**src/rtl/detect_pattern_seq.sv**
```systemverilog
// -----------------------------------------------------------------------------
// detect_pattern_seq
//
// Purpose:
//   Serial pattern detector. Qualified bits (bit_valid=1) are shifted into a
//   history register and compared against a run-time reloadable PAT_LEN-bit
//   pattern. A registered one-cycle pulse on `indicator` follows the edge
//   that accepted the completing bit. Overlapping and non-overlapping match
//   modes are selected per cycle by overlap_en.
//
// Parameters:
//   PAT_LEN  pattern length in bits, 2..32
//   PATTERN  reset value of the pattern register (bit PAT_LEN-1 = oldest bit)
//   CNT_W    width of the optional match counter
//
// Ports:
//   clock        in   rising-edge clock
//   reset        in   asynchronous active-low reset
//   bitin        in   serial data bit
//   bit_valid    in   qualifies bitin this cycle
//   overlap_en   in   1 = overlapping matches, 0 = non-overlapping
//   pat_load     in   load pat_data into the pattern register (highest priority)
//   pat_data     in   new pattern value, PAT_LEN bits
//   count_clr    in   synchronous clear of match_count   (DETECT_PATTERN_CNT_EN)
//   match_count  out  saturating match counter, CNT_W    (DETECT_PATTERN_CNT_EN)
//   indicator    out  registered match pulse
//
// Optional feature macro: DETECT_PATTERN_CNT_EN (adds count_clr/match_count).
// -----------------------------------------------------------------------------
module detect_pattern_seq #(
    parameter int                 PAT_LEN = 3,
    parameter logic [PAT_LEN-1:0] PATTERN = '0,
    parameter int                 CNT_W   = 8
) (
    input  logic               clock,
    input  logic               reset,
    input  logic               bitin,
    input  logic               bit_valid,
    input  logic               overlap_en,
    input  logic               pat_load,
    input  logic [PAT_LEN-1:0] pat_data,
`ifdef DETECT_PATTERN_CNT_EN
    input  logic               count_clr,
    output logic [CNT_W-1:0]   match_count,
`endif
    output logic               indicator
);

    localparam int FILL_W = $clog2(PAT_LEN + 1);
    localparam logic [FILL_W-1:0] FILL_MAX = FILL_W'(PAT_LEN);
    // One bit short of full: the incoming bit completes the window.
    localparam logic [FILL_W-1:0] FILL_THR = FILL_W'(PAT_LEN - 1);

    generate
        if (PAT_LEN < 2 || PAT_LEN > 32) begin : g_bad_len
            $error("detect_pattern_seq: PAT_LEN must be in 2..32");
        end
        if (CNT_W < 1) begin : g_bad_cnt
            $error("detect_pattern_seq: CNT_W must be at least 1");
        end
    endgenerate

    logic [PAT_LEN-1:0] r_hist;
    logic [PAT_LEN-1:0] r_pat;
    logic [FILL_W-1:0]  r_fill;
    logic               r_ind;
    logic [PAT_LEN-1:0] w_cand;
    logic               w_match;

    // Candidate window: history shifted left by one with the new bit at bit 0.
    assign w_cand[0] = bitin;
    generate
        for (genvar gi = 1; gi < PAT_LEN; gi++) begin : g_cand
            assign w_cand[gi] = r_hist[gi-1];
        end
    endgenerate

    // A match only exists on an accepted bit; pat_load discards the bit.
    assign w_match = bit_valid && !pat_load &&
                     (r_fill >= FILL_THR) && (w_cand == r_pat);

    always_ff @(posedge clock or negedge reset) begin
        if (!reset) begin
            r_hist <= '0;
            r_fill <= '0;
            r_pat  <= PATTERN;
            r_ind  <= 1'b0;
        end else if (pat_load) begin
            r_pat  <= pat_data;
            r_hist <= '0;
            r_fill <= '0;
            r_ind  <= 1'b0;
        end else if (bit_valid) begin
            r_hist <= w_cand;
            r_ind  <= w_match;
            // Non-overlapping mode restarts the fill so the next match
            // needs a full window of fresh bits.
            if (w_match && !overlap_en) begin
                r_fill <= '0;
            end else if (r_fill != FILL_MAX) begin
                r_fill <= r_fill + FILL_W'(1);
            end
        end else begin
            r_ind <= 1'b0;
        end
    end

    assign indicator = r_ind;

`ifdef DETECT_PATTERN_CNT_EN
    logic [CNT_W-1:0] r_cnt;

    // Saturating counter; clear wins over a same-edge increment.
    // pat_load deliberately leaves it untouched.
    always_ff @(posedge clock or negedge reset) begin
        if (!reset) begin
            r_cnt <= '0;
        end else if (count_clr) begin
            r_cnt <= '0;
        end else if (w_match && !(&r_cnt)) begin
            r_cnt <= r_cnt + CNT_W'(1);
        end
    end

    assign match_count = r_cnt;
`endif

endmodule

```
**config.mk**
```make
export PLATFORM = asap7
export DESIGN_NAME = detect_pattern_seq
export DESIGN_NICKNAME = d
export VERILOG_FILES = /design/src/rtl/detect_pattern_seq.sv
export SDC_FILE = /design/constraint.sdc
export NUM_CORES = 1
export LEC_CHECK = 0
export BUFFER_PORTS_ARGS = -buffer_cell BUFx3_ASAP7_75t_R
export CAP_MARGIN = 5
export CORE_AREA = 1 1 5.1 5.3
export CORNER = TC
export DETAILED_ROUTE_END_ITERATION = 16
export DIE_AREA = 0 0 6.1 6.3
export SYNTH_ARGS = -nofsm -noshare
export SYNTH_HDL_FRONTEND = slang
export SYNTH_SLANG_ARGS = --single-unit
```
**constraint.sdc**
```tcl
# times in ps, capacitances in fF
create_clock -name clock -period 210 [get_ports clock]
set_input_delay 31.5 -clock clock [delete_from_list [all_inputs] [get_ports clock]]
set_output_delay 31.5 -clock clock [all_outputs]
set_load 3 [all_outputs]
```
==> out/metrics.cfg, run 1 <==
[outcome]
status=completed

[clock_tree]
cts_tree=built
root_buffer=BUFx2
cts.htree.levels=1
cts_resized=0
numCtsBuffers=3
cts.clk_slew.worst_paths_ps=16
cts.sinks=8
clk_latency_ps=38
clockBufferDepth=2

[timing]
tightest_slew_ps=36.0
final.setup.tns_ps=0
clock.fmax_mhz=4810
min_period_over_period_pct=99.0
min_period_ps=208
hold_violations=0
slew_violations=0
rsz0062_at_grt=true
skew_ps=2.38
slew-limit-headroom_pct=88.8
setup_slack_ps=2.02
setup_viol=0

[placement]
place_congestion=0.463
place_area_um2=7.79
dp_hpwl_um=77.2
place_ws_ps=-0.295
portBuffers=9
dp_cells=86

[drt]
first_pass_iters=2
drc=0
first_iter_violations=6
post_drt_wl_per_cell_um=1.05
routed_wl_um=96
vias_per_cell=4.56
ant_nets=0
vias=415

[global_routing]
grt_pass1_vias=419
grt_usage_pct=3.80
grt_first_pass_wirelength_um=171
grt_overflow_total=0
grt_max_degree=9

[die]
die_h_um=6.30
die_area_um2=38.4
dieWidth_um=6.10
ioPinCount=10
rows=15
initial_utilization_pct=34.4
core_um2=16.4

[synth]
synthArstFlopShare_pct=100
ys.warnings.count=1
synth.area.top_cells=DFFASRHQNx1 54%, NOR2x1 7.8%, AO21x1 6.2%, OA211x2 6.2%, INVx1 4.7%
synth_cell_type_count=15
syn_area_per_cell_um2=0.148
syn_area_um2=5.64
yosysMostFrequentCell=DFFASRHQNx1
ys_seq_area_share_pct=53.7
synth_cells=38
synth-seq-cells=8
synth_top_area_share_pct=53.7
synthTopCellsByCount=8 x DFFASRHQNx1, 6 x INVx1, 5 x NOR2x1
synthFlopType=DFFASRHQNx1
netlist.top_cell.by_area=DFFASRHQNx1

[critical_path]
rr_startpoint=r_pat[1]
reg2reg_setup_slack_ps=2
critPathMaxFanout=2
ff2ff_path_depth=4
cp.arrival_ps=240
cp-end-kind=flip-flop
crit_type=reg2reg
cp.required_ps=242
rr_endpoint=r_fill[0]
start_kind=flip-flop

[pwr]
power.total_mw=0.0878
leakage_nw=4.97
p_int_mw=0.0618
switching_share_pct=29.7
max-vdd-ir-drop_uv=2640
clkPwrFrac_pct=33.7
seqPwrFrac_pct=43.0
power.switching_mw=0.0260
comb_power_share_pct=23.3
pwr_density_cell_nw_per_um2=10800

[finish]
final-instance-count-excl-fill=91
areaGrowthSynthToFinish_pct=44.7
drive_gt1_share_pct=36.1
finalNetCount=72
diodes=0
design_area_um2=8.16

[worst_hold_path]
holdCritPathClass=in2async

[flow_run]
maxCapViolations=0

## worst max-delay path, cell delays in order (launching register included)
cell and delay [ps]:
DFFASRHQNx1 67, XOR2x1 31, OR4x1 42, OR3x1 31
AO32x1 31
## area by class of cell
type / count / area, um2
clock buffers: 3 / 0.219
fillers: 100 / 8.24
well taps: 30 / 0.875
multi-input cells: 22 / 2.22
flip-flops and latches: 8 / 3.03
inverters: 6 / 0.262
repair buffers: 14 / 1.21
tie cells: 8 / 0.350
## metrics by stage
stage          utilization (%)  hold slack (ps)
3_3_place_gp              47.5             27.8
2_1_floorplan                -             10.3
4_1_cts                   49.8            0.694
5_1_grt                   49.8            0.152
3_5_place_dp              47.5             27.6
6_report                  49.8            0.273
## power groups by stage
stage / clock [mW] / combinational (mW) / sequential, mW
floorplan: 0 / 0.0120 / 0.0387
finish: 0.0296 / 0.0205 / 0.0377
detailed placement: 0 / 0.0197 / 0.0385
global route: 0.0319 / 0.0217 / 0.0380
CTS: 0.0301 / 0.0206 / 0.0378
global placement: 0 / 0.0197 / 0.0384
## sequential cells by signal, summed over array words and instances (netlist names)
register / cells
indicator: 1
r_fill: 2
r_pat: 3
r_hist: 2
## cells in the final DEF, fill, tap and decap left out, drive strengths merged, types with 2 or more instances in the layout
master	n
TIEHI	8
XOR2	2
AO21	4
INV	6
OR3	2
NOR2	5
NAND2	2
DFFASRHQN	8
BUF	17
OA211	3
## worst max path at each step
stage	start	endpoint	slack, ps
floorplan	r_hist[0]	r_fill[0]	-3
global placement	r_pat[1]	r_fill[0]	0.001
detailed placement	r_pat[1]	r_fill[0]	-0.3
CTS	r_pat[1]	r_fill[0]	0.6
global route	r_pat[1]	r_fill[0]	-4
finish	r_pat[1]	r_fill[0]	2
## layer usage
metal,vias to the layer above,routed length (um),track usage (%)
M7,-,0,0
M6,0,0,0
M5,0,5,2.18
M2,221,34,7.06
M1,160,-,-
M4,10,11,3.10
M3,24,43,6.67
## cell families after synthesis
| family | Yosys count | share of synthesized area [%] |
|---|---|---|
| other | 1 | 0.775 |
| buffers and inverters | 7 | 6.20 |
| AND/OR/NAND/NOR | 12 | 18.9 |
| flip-flops | 8 | 53.7 |
| XOR/XNOR | 2 | 5.94 |
| AO/OA/AOI/OAI | 8 | 14.5 |
## what timing repair did
action,4_1_cts,5_1_grt
setup buffers,1,0
hold buffers,1,0
endpoints found under the setup margin,1,1
pin swaps,2,3
endpoints found under the hold margin,8,0
No activity file was read; power rests on OpenSTA's default activity.
==> inputs of run 2 (changes only) <==
--- a/config.mk
+++ b/config.mk
@@ -11,6 +11,7 @@
 export CORNER = TC
 export DETAILED_ROUTE_END_ITERATION = 16
 export DIE_AREA = 0 0 6.1 6.3
+export PLACE_DENSITY = 0.64
 export SYNTH_ARGS = -nofsm -noshare
 export SYNTH_HDL_FRONTEND = slang
 export SYNTH_SLANG_ARGS = --single-unit
==> run 2 against run 1 <==
The flow now finishes with violations (negative setup slack). Non-clock buffer count decreased by 1. Clock-buffer cell count unchanged. Power is essentially flat. Utilization fell by 0.53 points. Sequential power is essentially flat. Fmax shrank 1.1%. Critical path depth is the same. Hold slack better by 0.52 ps. Sequential share of layout area up 0.40 points. First-iteration DRC count increased to 2.7 times the previous value. Largest cell class unchanged. Largest power group unchanged. Highest routed layer unchanged.
==> out/metrics.cfg, run 2 (same netlist as run 1, synthesis figures left out) <==
[critical_path]
path_cells=XOR2x1 > OR4x1 > OR3x1 > AO32x1
cpPeakStageDelay_ps=68  ; about the same
cp-end-kind=flip-flop
crit_type=reg2reg
cp.arrival_ps=241  ; about the same
critPathMaxFanout=2  ; unchanged
ff2ff_path_depth=4  ; unchanged
cp.required_ps=241  ; about the same
cp_slowest_cell=DFFASRHQNx1
rr_startpoint=r_pat[1]
rr_endpoint=r_fill[0]
start_kind=flip-flop
reg2reg_setup_slack_ps=-0.2  ; -2 ps

[placement]
place_area_um2=7.79  ; unchanged
place_congestion=0.462  ; -0.22%
portBuffers=9  ; unchanged
dp_cells=86  ; unchanged
dp_hpwl_um=73.1  ; -5.3%

[timing]
tightest_slew_ps=35.6  ; -0.356 ps
slew_violations=0  ; unchanged
setup_slack_ps=-0.214  ; -2.24 ps
rsz0062_at_grt=true
min_period_ps=210  ; +2.24 ps
min_period_over_period_pct=100  ; +1.1 points
setup_viol=1  ; +1
slew-limit-headroom_pct=88.9  ; +0.11 points
hold_violations=0  ; unchanged
skew_ps=2.19  ; -0.192 ps
clock.fmax_mhz=4760  ; -1.1%

[drt]
first_iter_violations=16  ; +10
first_pass_iters=2  ; unchanged
vias_per_cell=4.48  ; -1.8%
wl_m3_um=44  ; +2.3%
routed_wl_um=98  ; +2.1%
wl_m4_um=9  ; -18%
post_drt_wl_per_cell_um=1.09  ; +3.2%
wl_m2_um=34  ; unchanged
drc=0  ; unchanged
ant_nets=0  ; unchanged
vias=403  ; -2.9%

[clock_tree]
cts.sinks=8  ; unchanged
cts_setup_buffers=0  ; -1
cts.htree.levels=1  ; unchanged
root_buffer=BUFx2
cts_tree=built
clk_latency_ps=37  ; about the same
clockBufferDepth=2  ; unchanged
numCtsBuffers=3  ; unchanged
cts.clk_slew.worst_paths_ps=16  ; about the same

[outcome]
violations=negative setup slack
status=complete, but fails checks

[finish]
drive_gt1_share_pct=35.0  ; -1.1 points
largestRegisters=r_pat: 3 flops, r_fill: 2 flops, r_hist: 2 flops
multi_input_area_um2=2.22  ; unchanged
areaGrowthSynthToFinish_pct=43.2
largest-register=r_pat
mostFrequentLayoutCells=12 x BUFx3, 8 x DFFASRHQNx1, 8 x TIEHIx1
final-instance-count-excl-fill=90  ; -1.1%
register_area_um2=3.03  ; unchanged
final_common_cell=BUFx3
fillCellCount=92  ; -8.0%
diodes=0  ; unchanged
finalNetCount=71  ; -1.4%
largest_register_ffs=3  ; unchanged
design_area_um2=8.08  ; -1.1%

[global_routing]
grt_overflow_total=0  ; unchanged
globalRoutem4Util_pct=2.52  ; -0.57 points
grt_use_m2_pct=7.60  ; +0.53 points
busiest_layer=M2
grt_max_degree=9  ; unchanged
grt_first_pass_wirelength_um=175  ; +2.3%
grt_usage_pct=3.88  ; +0.079 points
grt_pass1_vias=408  ; -2.6%
globalRoutem3Util_pct=6.43  ; -0.24 points

[pwr]
pwr_density_cell_nw_per_um2=10900  ; +0.99%
max-vdd-ir-drop_uv=2890  ; +9.5%
leakage_nw=4.80  ; -3.5%

[die]
initial_utilization_pct=34.4  ; unchanged
rows=15  ; unchanged
core_um2=16.4  ; unchanged
dieWidth_um=6.10  ; unchanged
die_h_um=6.30  ; unchanged
die_area_um2=38.4  ; unchanged
ioPinCount=10  ; unchanged

[worst_hold_path]
holdCritPathClass=in2async

[flow_run]
maxCapViolations=0  ; unchanged

-- run 2: cell count changes in the layout (fill, tap and decap cells not counted), sizes merged --
cell and change:
BUF -1
-- run 2: layout make-up --
class / instances / area share (%)
Sequential cell: 8 / 37.5
Multi-Input combinational cell: 22 / 27.4
Timing Repair Buffer: 13 / 13.9
Tap cell: 30 / 10.8
Tie cell: 8 / 4.33
Inverter: 6 / 3.25
Clock buffer: 3 / 2.71
-- run 2: how the worst max path moves through the flow --
stage	from	endpoint	slack [ps]	depth (start not counted)
floorplan	r_hist[0]	r_fill[0]	-3	4
global placement	r_pat[1]	r_fill[0]	0.4	4
detailed placement	r_pat[1]	r_fill[0]	-0.6	4
CTS	r_pat[1]	r_fill[0]	-3	4
global route	r_pat[1]	r_fill[0]	-8	4
finish	r_pat[1]	r_fill[0]	-0.2	4
-- run 2: worst max-delay path: cells and delay by family (launching register included) --
family | cells | cell delay (ps)
simple gates | 2 | 75
xor+xnor | 1 | 30
compound gates | 1 | 31
flops | 1 | 68
-- run 2: metal layers --
layer  vias to the layer above  share of wire [%]
M7                           -                  0
M6                           0                  0
M5                           0                8.2
M4                          10                9.2
M3                          24                 45
M2                         210                 35
M1                         159                  -
-- run 2: through the flow --
step	setup slack, ps	power [mW]	TNS, ps	utilization, %	hold WS, ps
after floorplan	-2.91	0.0506	-2.91	-	10.3
after global placement	0.434	0.0581	0	47.5	27.6
after detailed placement	-0.598	0.0582	-0.598	47.5	27.5
after CTS	-2.57	0.0884	-2.57	49.2	0.604
after global routing	-8.32	0.0913	-8.32	49.2	0.0202
final	-0.214	0.0877	-0.214	49.2	0.792
-- run 2: power by group --
part / internal [mW] / leakage (nW) / switching, mW
combinational: 0.0114 / 3.31 / 0.00875
clock: 0.0146 / 0.205 / 0.0152
sequential: 0.0353 / 1.29 / 0.00237
-- run 2: timing repair --
item / in CTS / in global routing
pin swaps: 3 / 1
hold buffers: 1 / 0
resized for setup: 0 / 0
endpoints found under the hold margin: 8 / 0
endpoints found under the setup margin: 1 / 1
==> inputs of run 3 (changes only) <==
--- a/config.mk
+++ b/config.mk
@@ -11,7 +11,7 @@
 export CORNER = TC
 export DETAILED_ROUTE_END_ITERATION = 16
 export DIE_AREA = 0 0 6.1 6.3
-export PLACE_DENSITY = 0.64
+export PLACE_DENSITY = 0.62
 export SYNTH_ARGS = -nofsm -noshare
 export SYNTH_HDL_FRONTEND = slang
 export SYNTH_SLANG_ARGS = --single-unit
==> constraint.sdc (replaced) <==
# times in ps, capacitances in fF
create_clock -name clock -period 200 [get_ports clock]
set_input_delay 30 -clock clock [delete_from_list [all_inputs] [get_ports clock]]
set_output_delay 30 -clock clock [all_outputs]
set_load 3 [all_outputs]
==> run 3 against run 2 <==
The run still ends with negative setup slack unresolved. Global-route usage is 0.27 points lower. Design area is 5.1% higher. Critical path depth stayed put. Fmax hardly changed. Worst setup slack worse by 9.9 ps. Clock-buffer cell count stayed put. Via count is 0.74% higher. First-iteration DRC count is 31% lower. Critical path type unchanged. Largest cell class unchanged.
==> out/metrics.cfg, run 3 (same netlist as run 1, synthesis figures left out) <==
[outcome]
status=complete, but fails checks
violations=negative setup slack

[timing]
min_period_over_period_pct=105  ; +4.9 points
setup_viol=2  ; +1
worst_hold_slack_ps=10.9  ; +10.1 ps
min_period_ps=210  ; -0.145 ps
clock.fmax_mhz=4760  ; about the same
rsz0062_at_grt=true
tightest_slew_ps=35.7  ; +0.0564 ps
slew_violations=0  ; unchanged
slew-limit-headroom_pct=88.9  ; about the same
setup_slack_ps=-10.1  ; -9.86 ps
skew_ps=1.73  ; -0.457 ps
hold_violations=0  ; unchanged

[clock_tree]
clk_latency_ps=37  ; about the same
cts.htree.levels=1  ; unchanged
cts_resized=0  ; unchanged
cts.sinks=8  ; unchanged
cts.clk_slew.worst_paths_ps=15  ; about the same
clockBufferDepth=2  ; unchanged
root_buffer=BUFx2
numCtsBuffers=3  ; unchanged
cts_tree=built

[die]
core_um2=16.4  ; unchanged
dieWidth_um=6.10  ; unchanged
initial_utilization_pct=34.4  ; unchanged
die_area_um2=38.4  ; unchanged
ioPinCount=10  ; unchanged
die_h_um=6.30  ; unchanged
rows=15  ; unchanged

[critical_path]
cp.arrival_ps=241  ; about the same
cp.required_ps=231  ; -10 ps
crit_type=reg2reg
ff2ff_path_depth=4  ; unchanged
critPathMaxFanout=2  ; unchanged
start_kind=flip-flop
cp-end-kind=flip-flop

[drt]
wl_m3_um=46  ; +4.5%
drc=0  ; unchanged
vias=406  ; +0.74%
wl_m2_um=35  ; +2.9%
vias_per_cell=4.27  ; -4.6%
post_drt_wl_per_cell_um=1.01  ; -7.2%
ant_nets=0  ; unchanged
routed_wl_um=96  ; -2.0%
first_pass_iters=2  ; unchanged
first_iter_violations=11  ; -5
routed.top_layer=M5
wl_m4_um=9  ; unchanged

[placement]
dp_hpwl_um=71.8  ; -1.8%
portBuffers=9  ; unchanged
place_congestion=0.461  ; -0.22%
place_ws_ps=-10.6  ; -9.96 ps

[finish]
fillCellCount=92  ; unchanged
mostFrequentLayoutCells=15 x BUFx3, 8 x DFFASRHQNx1, 8 x TIEHIx1
diodes=0  ; unchanged
areaGrowthSynthToFinish_pct=50.4
finalNetCount=76  ; +7.0%
final_common_cell=BUFx3
largest_register_ffs=3  ; unchanged
drive_gt1_share_pct=40.0  ; +5.0 points
largestRegisters=r_pat: 3 flops, r_fill: 2 flops, r_hist: 2 flops
largest-register=r_pat

[global_routing]
grt_first_pass_wirelength_um=168  ; -4.0%
grt_usage_pct=3.61  ; -0.27 points
grt_overflow_total=0  ; unchanged
grt_pass1_vias=421  ; +3.2%
grt_max_degree=9  ; unchanged

[pwr]
max-vdd-ir-drop_uv=2810  ; -2.7%
leakage_nw=5.39  ; +12%
pwr_density_cell_nw_per_um2=11100  ; +2.0%

[worst_hold_path]
holdPathStages=2
holdCritPathClass=in2reg

[flow_run]
maxCapViolations=0  ; unchanged

==> run 3: changes by cell type in the layout (fill, tap and decap cells not counted) <==
cell,delta
BUFx2,+2
BUFx3,+3
==> run 3: area by class of cell <==
type                       instances  area (um2)  share of cell area, %
timing repair buffer              18        1.53                   18.0
tie                                8       0.350                   4.12
inverter                           6       0.262                   3.09
multi-input combinational         22        2.22                   26.1
clock buffer                       3       0.219                   2.58
tap                               30       0.875                   10.3
sequential                         8        3.03                   35.7
==> run 3: path summary, 6_finish.rpt <==
check | start | slack (ps) | to
worst max-delay path | r_pat[1] | -10 | r_fill[0]
worst min-delay path | pat_data[0] | 11 | r_pat[0]
worst max register to register | r_pat[1] | -10 | r_fill[0]
worst min register to register | r_fill[1] | 74 | indicator
max in group asynchronous | reset | 145 | indicator
min in group asynchronous | reset | 15 | r_pat[1]
==> run 3: timing repair <==
action | CTS | global route
hold buffers | 3 | 0
endpoints found under the setup margin | 1 | 1
hold endpoints to repair | 8 | 0
setup buffers | 1 | 1
pin swaps | 3 | 1
==> run 3: power breakdown <==
group / switching [mW] / total [mW] / internal [mW]
registers: 0.00235 / 0.0395 / 0.0371
clock network: 0.0154 / 0.0308 / 0.0153
logic: 0.00978 / 0.0237 / 0.0139
total: 0.0276 / 0.0940 / 0.0664
==> run 3: worst max-delay path, cell delays in order, from the launching register on <==
cell         delay [ps]
DFFASRHQNx1          68
XOR2x1               30
OR4x1                42
OR3x1                33
AO32x1               31
==> run 3: metal layers <==
layer / GRT usage, % / up-vias
M4: 2.75 / 7
M1: - / 169
M3: 5.86 / 18
M2: 7.60 / 212
M7: 0 / -
M6: 0 / 0
M5: 1.96 / 0
==> run 3: stage by stage <==
step / power [mW] / utilization [%] / std cells / area, um2 / TNS, ps
3_5_place_dp: 0.0618 / 48.0 / 87 / 7.87 / -10.6
2_1_floorplan: 0.0532 / - / 45 / 5.95 / -12.9
3_3_place_gp: 0.0618 / 48.0 / 87 / 7.87 / -9.36
6_report: 0.0940 / 51.7 / 95 / 8.49 / -12.4
4_1_cts: 0.0939 / 51.2 / 94 / 8.40 / -8.73
5_1_grt: 0.0977 / 51.7 / 95 / 8.49 / -24.6
